### config.mk
export PLATFORM = ihp-sg13g2
export DESIGN_NAME = cen_mean_estimator
export DESIGN_NICKNAME = d
export VERILOG_FILES = /design/src/rtl/cen_mean_estimator.sv
export SDC_FILE = /design/constraint.sdc
export NUM_CORES = 1
export LEC_CHECK = 0
export CAP_MARGIN = 10
export CORE_UTILIZATION = 45
export DETAILED_ROUTE_END_ITERATION = 8
export DONT_BUFFER_PORTS = 1
export PLACE_DENSITY = 0.71
export SLEW_MARGIN = 20
export SYNTH_ARGS = -nofsm -noshare
export SYNTH_HDL_FRONTEND = slang
export SYNTH_SLANG_ARGS = --single-unit
### constraint.sdc
create_clock -name clk -period 6.04 [get_ports clk]
set_clock_uncertainty 0.15 [all_clocks]
set_input_delay 1.51 -clock clk [delete_from_list [all_inputs] [get_ports clk]]
set_output_delay 1.51 -clock clk [all_outputs]
set_load 0.1 [all_outputs]
### src/rtl/cen_mean_estimator.sv
// -----------------------------------------------------------------------------
// cen_mean_estimator
//
// Per-channel mean estimator for the 4-channel centering stage. After a GO
// pulse it sums N = 2^LOG2N qualified samples on each channel. It then writes
// floor(sum / N) to res1..res4. The results stay unchanged until the next run
// completes, so the downstream subtractor can keep using the old means while a
// new set is being gathered.
//
// Ports
//   clk            rising-edge clock
//   rst_n          asynchronous active-low reset
//   GO             start pulse, accepted only in IDLE or HOLD
//   En             sample-valid qualifier for x1_in..x4_in
//   x1_in..x4_in   unsigned channel samples, W bits
//   res1..res4     registered unsigned channel means, W bits
//   busy           high while accumulating or dividing
//   valid          high while res* holds the means of a completed run
//   done           one-cycle pulse when new means are written
// -----------------------------------------------------------------------------
module cen_mean_estimator #(
  parameter int W     = 26,
  parameter int LOG2N = 10
) (
  input  logic         clk,
  input  logic         rst_n,
  input  logic         GO,
  input  logic         En,
  input  logic [W-1:0] x1_in,
  input  logic [W-1:0] x2_in,
  input  logic [W-1:0] x3_in,
  input  logic [W-1:0] x4_in,
  output logic [W-1:0] res1,
  output logic [W-1:0] res2,
  output logic [W-1:0] res3,
  output logic [W-1:0] res4,
  output logic         busy,
  output logic         valid,
  output logic         done
);

  // The accumulators are LOG2N bits wider than a sample. This gives room for
  // N full-scale samples without overflow.
  localparam int AW = W + LOG2N;

  typedef enum logic [1:0] {IDLE, ACCUM, DIV, HOLD} state_t;

  state_t         state;
  state_t         next_state;
  logic [W-1:0]   x_vec [4];
  logic [AW-1:0]  acc   [4];
  logic [W-1:0]   res_q [4];
  logic [LOG2N-1:0] cnt;
  logic           start;
  logic           take;
  logic           last;

  assign x_vec[0] = x1_in;
  assign x_vec[1] = x2_in;
  assign x_vec[2] = x3_in;
  assign x_vec[3] = x4_in;

  assign res1 = res_q[0];
  assign res2 = res_q[1];
  assign res3 = res_q[2];
  assign res4 = res_q[3];

  assign start = ((state == IDLE) || (state == HOLD)) && GO;
  assign take  = (state == ACCUM) && En;
  // The counter reads N-1 (all ones) while the N-th sample is being taken.
  assign last  = take && (&cnt);

  // NOTE: state and datapath registers use non-blocking assignments only, so
  // every flop samples its inputs as they stood before the clock edge.
  always_ff @(posedge clk or negedge rst_n) begin
    if (!rst_n) begin
      state <= IDLE;
    end else begin
      state <= next_state;
    end
  end

  // NOTE: next_state gets a default before the case statement. As a result,
  // every path through the block assigns it, and synthesis does not infer a
  // latch.
  always_comb begin
    next_state = state;
    case (state)
      IDLE, HOLD: if (GO)   next_state = ACCUM;
      ACCUM:      if (last) next_state = DIV;
      DIV:                  next_state = HOLD;
      default:              next_state = IDLE;
    endcase
  end

  // NOTE: the small accumulator and result arrays are flops, not a RAM. They
  // are therefore reset explicitly, so a reset in the middle of a run throws
  // away the partial sums and leaves the outputs at zero.
  always_ff @(posedge clk or negedge rst_n) begin
    if (!rst_n) begin
      for (int k = 0; k < 4; k++) begin
        acc[k]   <= '0;
        res_q[k] <= '0;
      end
      cnt   <= '0;
      busy  <= 1'b0;
      valid <= 1'b0;
      done  <= 1'b0;
    end else begin
      if (start) begin
        for (int k = 0; k < 4; k++) acc[k] <= '0;
        cnt <= '0;
      end else if (take) begin
        for (int k = 0; k < 4; k++) acc[k] <= acc[k] + AW'(x_vec[k]);
        // Hold the count at N-1 on the final sample so it never wraps in a run.
        if (!last) cnt <= cnt + LOG2N'(1);
      end

      // Dropping the low LOG2N bits is the floor of sum / N.
      if (state == DIV) begin
        for (int k = 0; k < 4; k++) res_q[k] <= acc[k][AW-1:LOG2N];
      end

      if (start) begin
        valid <= 1'b0;
      end else if (state == DIV) begin
        valid <= 1'b1;
      end

      done <= (state == DIV);
      busy <= (next_state == ACCUM) || (next_state == DIV);
    end
  end

endmodule

Yosys cells after proc, flatten, opt, wreduce, memory -nomap -nowiden
Index checks and enable logic that the tools add are counted.
Widths: inputs -> output; s select.

word-level totals
  bits in registers = 263
  input port bits = 108
  output and inout port bits = 107
  logic and storage cells = 45

operators by class
  add/sub/neg operators = 5
  eq/ne operators = 6
  multiplexer cells = 10
  reductions and logical operators = 11

operator list
  cell                   number
  $mux 144               2
  $add 36x26->36         4
  $mux 10                3
  $add 10x1->10 const B  1
  $reduce_and 10->1      1
  $eq 2x2->1 const B     3
  $pmux 2 s3             1
  $eq 2x1->1 const B     2
  $mux 2                 2
  $reduce_bool 2->1      2
  $logic_and 1x1->1      3
  $logic_not 2->1        1
  $logic_or 1x1->1       2
  $mux 1                 2
  $ne 2x2->1 const B     1
  $reduce_and 2->1       1
  $reduce_or 2->1        1

Logic depth before layout (Yosys ltp)
  depth in word-level cells = 7
  gate-level depth with buffers = 17
  mapped depth without buffers = 12

Worst setup path after synthesis
Ideal clock, no wire load.

  path type = input to register
  from = in x3_in[3]
  to = reg acc[70] (netlist bit)
  setup time = 0.122 ns
  data arrival time = 3.416 ns
  required time = 5.768 ns
  slack = 2.352 ns
  cell stages on the path = 17
  path buffers = 5
  path through = buf_8 > or2_2 > buf_8 > nand3_1 > o21ai_1 > a221oi_1 > or4_1 > buf_4 > a221oi_1 > a21o_1 > buf_8 > nand3_1 > a21oi_2 > nand4_1 > buf_4 > nor3_2 > mux2_1

on the way
  longest elaborated chain between the ends = 3

RTL lines
  element                         line  RTL
  start: declaration              31    input logic [W-1:0] x3_in,
  $add 36x26->36                  114   for (int k = 0; k < 4; k++) acc[k] <= acc[k] + AW'(x_vec[k]);
  $mux 144                        113   end else if (take) begin
  $mux 144                        110   if (start) begin
  end signal: indexed assignment  102   acc[k] <= '0;
  end: declaration                51    logic [AW-1:0] acc [4];

Every way passes these cells. The select of a mux whose other input is x is not followed.
A chain may end at the register's enable or synchronous reset.

Final worst setup path
  from = in x4_in[0]
  to = reg acc[33] (netlist bit)

on the way
  longest elaborated chain between the ends = 3

RTL lines
  element             line  RTL
  start: declaration  32    input logic [W-1:0] x4_in,
  $add 36x26->36      114
  $mux 144            113
  $mux 144            110

Every way passes these cells. The select of a mux whose other input is x is not followed.

==> summary.txt <==
Status = complete, no violations
XOR/XNOR Fraction of Synth Area = 0.06514
Htree depth = 3
Worst setup SP type = primary input
Post-DR wirelength/cell = 29.77 um
Worst skew pair latency = 0.32 ns
Final core occ = 0.4633
CP max FO = 8
Core area = 68730 sq um
Post-CTS setup repair buffer count = 0
Max-cap violations = 0
Vias in the first global route = 13.99k
Remaining Overflow, GRT = 0
Internal Dissipation = 0.004707 W
Psw = 0.001873 W
Hold slack = 0.1309 ns
Resized Gates After CTS = 0
Worst slew pin tran = 0.5108 ns
Die area = 89540 sq um
CTS tree = built
Placer Congestion = 0.5183
Max Freq = 269.5 MHz
Combinational power share = 0.257
Remaining antenna violation count after routing = 0
Cell Rows = 69
Well-Tap Cells = 0
Hold EP = cnt[9]
Arrival @ worst endpoint = 3.76 ns
Ratio of final minimum period to clock period = 0.6142
Starting DRT DRC Count = 926
Crit end category = flop
Root Buffer = buf_8
Number of vias per cell = 6.827
Syn-to-layout area delta = 1.357%
Library cells used by synthesis = 35
Num CTS Buffers = 42
Metal3 wire length = 27890 um
First-pass GRT wire length = 95570 um
Final slew viol count = 0
Max-fanout violation count = 0
Fin cells = 2060
Die height = 299.2 um
Leak = 2484 nW
Relative slew margins = 0.7963
Largest net degree at the start of global routing = 264
DP Wirelength = 45710 um
Sw Ratio = 0.2846
Ports = 215
Compound-Gate Fraction of Synth Area = 0.1718
Simple-gate share of the synthesized area = 0.2156
Multiplexer share of the synthesized area = 0.04452
VDD IR max = 3.515 mV
Die W = 299.2 um
Type of the most critical hold path = reg2reg
Worst Path Class, Setup = in2reg
Power Dens Cells = 206.7 nW/um^2
Hold Vio Cnt, Final = 0
Synth Area per Inst = 14.28 sq um
Critical R2R Capture = acc[143]
Starting Density = 0.4571
Bufs on Longest Clock Path = 3
Via count = 14.06k
Nets = 2162
Drt drc = 0
Hold_buf cts = 0
Drt first pass iters = 5
WP data required = 6.09 ns
Clock share of power = 0.247
RSZ-0062 raised after global routing = no
Antenna Cells = 0
Clk sinks = 263
Metal2 WL = 31890 um
Dpl cells = 2010
Post-Route WL = 61320 um
Clk pin slew, worst setup/hold paths = 0.03 ns
Highest metal used = Metal4
# port buffers = 0
Layout cell share with drive strength beyond 1 = 0.02816
RR Startpoint = acc[116]
Total GRT Usage = 0.08808
Initial antenna violation count = 0
Hold path startpoint = cnt[9]
Post-Syn Nets = 2309
Synthesis-stage register bit count = 263
Final setup fails = 0
Sequential share of the synthesized area = 0.4101
Cell count of the worst reg-to-reg path = 12
Largest family of logic cells by synthesized area = simple AND/OR/NAND/NOR gates
Worst Hold Depth = 2
R2r setup slk = 3.26 ns
Metal4 wire length = 1545 um
Setup TNS = 0 ns
Gate Count Post-Synth = 2201
Synthesized cell area = 31420 sq um
Part of the power in registers = 0.495
Post-layout min period = 3.710 ns
Ys Warns = 1
[worst max path at each step]
| stage | depth (start not counted) | endpoint | slack, ns | startpoint |
|---|---|---|---|---|
| finish | 12 | acc[33] | 2.33 | x4_in[0] |
| global route | 12 | acc[143] | 2.11 | x1_in[4] |
| CTS | 12 | acc[33] | 2.39 | x4_in[0] |
| detailed placement | 12 | acc[33] | 2.05 | x4_in[0] |
| global placement | 12 | acc[70] | 2.13 | x3_in[0] |
| floorplan | 17 | acc[70] | 2.35 | x3_in[3] |
[power groups by stage]
stage / Sequential [W] / Clock, W / Combinational (W)
after floorplan: 0.00302 / 0 / 0.00172
after global placement: 0.00326 / 0 / 0.00161
after detailed placement: 0.00327 / 0 / 0.00167
after CTS: 0.00326 / 0.00164 / 0.00168
after global routing: 0.00331 / 0.00171 / 0.00190
final: 0.00326 / 0.00163 / 0.00169
[routing by layer]
| metal | vias up | track usage |
|---|---|---|
| Metal1 | 7254 | - |
| Metal2 | 6518 | 0.2125 |
| Metal3 | 291 | 0.1438 |
| Metal4 | 0 | 0.002571 |
| Metal5 | - | 0 |
[Yosys cell counts]
cell      instances  share of area
nand4_1          23         0.0080
xnor2_1          81          0.037
nor2b_1          23         0.0066
nand3_1          63          0.018
and3_1           19         0.0077
o21ai_1         273          0.079
nand2_1         245          0.057
xor2_1           60          0.028
nand2b_1         20         0.0058
buf_2            34         0.0098
and4_1            5         0.0023
nor2_1          170          0.039
or4_1             5         0.0023
a21oi_2           2        0.00092
or3_1            26          0.011
mux4_1            1         0.0012
nor4_2            3         0.0021
a21oi_1         129          0.037
dfrbpq_1        263           0.41
mux2_1           75          0.043
nor4_1           27         0.0094
nand3b_1         18         0.0073
or2_1            40          0.012
a22oi_1          35          0.012
buf_4             6         0.0028
nor2_2            1        0.00035
buf_1           245          0.057
a221oi_1         33          0.015
buf_8             7         0.0053
a21o_1           68          0.027
and2_1           62          0.018
inv_1           106          0.018
nor3_1           30         0.0087
nor3_2            1        0.00052
or2_2             2        0.00069
[area by class of cell]
class                      count  area (sq um)
clock buffer                  49          2027
clock inverter                 1         5.443
fill                        4007         36880
inverter                     106         577.0
multi-input combinational   1540         15620
sequential                   263         12880
timing repair buffer         101         733.0
[worst max-delay path: stages]
cell      delay [ns]
a21o_1          0.10
a221oi_1        0.09
a221oi_1        0.41
a22oi_1         0.25
nand3b_1        0.15
nand4_1         0.15
a21oi_1         0.14
a21o_1          0.15
a21oi_1         0.28
and4_1          0.31
and3_1          0.15
a21o_1          0.06
[flip-flops by register name, indices dropped and copies added (netlist names), 2 cells and up]
register / cells
cnt: 10
res1: 26
res2: 26
res4: 26
res3: 26
acc: 144
state: 2
[cells in the final DEF, fill, tap and decap left out]
cell type | netlist | routed
a21o_1 | 68 | 68
a21oi_1 | 129 | 129
a21oi_2 | 2 | 2
a221oi_1 | 33 | 33
a22oi_1 | 35 | 35
and2_1 | 62 | 62
and3_1 | 19 | 19
and4_1 | 5 | 5
buf_1 | 245 | 101
buf_16 | 0 | 40
buf_8 | 7 | 9
dfrbpq_1 | 263 | 263
inv_1 | 106 | 107
mux2_1 | 75 | 75
mux4_1 | 1 | 1
nand2_1 | 245 | 245
nand2b_1 | 20 | 20
nand3_1 | 63 | 63
nand3b_1 | 18 | 18
nand4_1 | 23 | 23
nor2_1 | 170 | 170
nor2_2 | 1 | 1
nor2b_1 | 23 | 23
nor3_1 | 30 | 30
nor3_2 | 1 | 1
nor4_1 | 27 | 27
nor4_2 | 3 | 3
o21ai_1 | 273 | 273
or2_1 | 40 | 40
or2_2 | 2 | 2
or3_1 | 26 | 26
or4_1 | 5 | 5
xnor2_1 | 81 | 81
xor2_1 | 60 | 60
[kinds of logic (layout without fill, tap and decap cells)]
kind of cell           count (synthesis)  in the layout
AO/OA/AOI/OAI                        540            540
XOR/XNOR                             141            141
buffers and inverters                398            257
flip-flops                           263            263
multiplexers                          76             76
AND/OR/NAND/NOR                      783            783
[metrics by stage]
step                worst slack [ns]  area [sq um]  total power, W
floorplan                      2.352         31420        0.004747
global placement               2.125         29810        0.004861
detailed placement             2.046         29810        0.004944
CTS                            2.391         31850        0.006585
global route                   2.108         31850        0.006928
finish                         2.330         31850        0.006583
(Power assumes the default switching activity.)
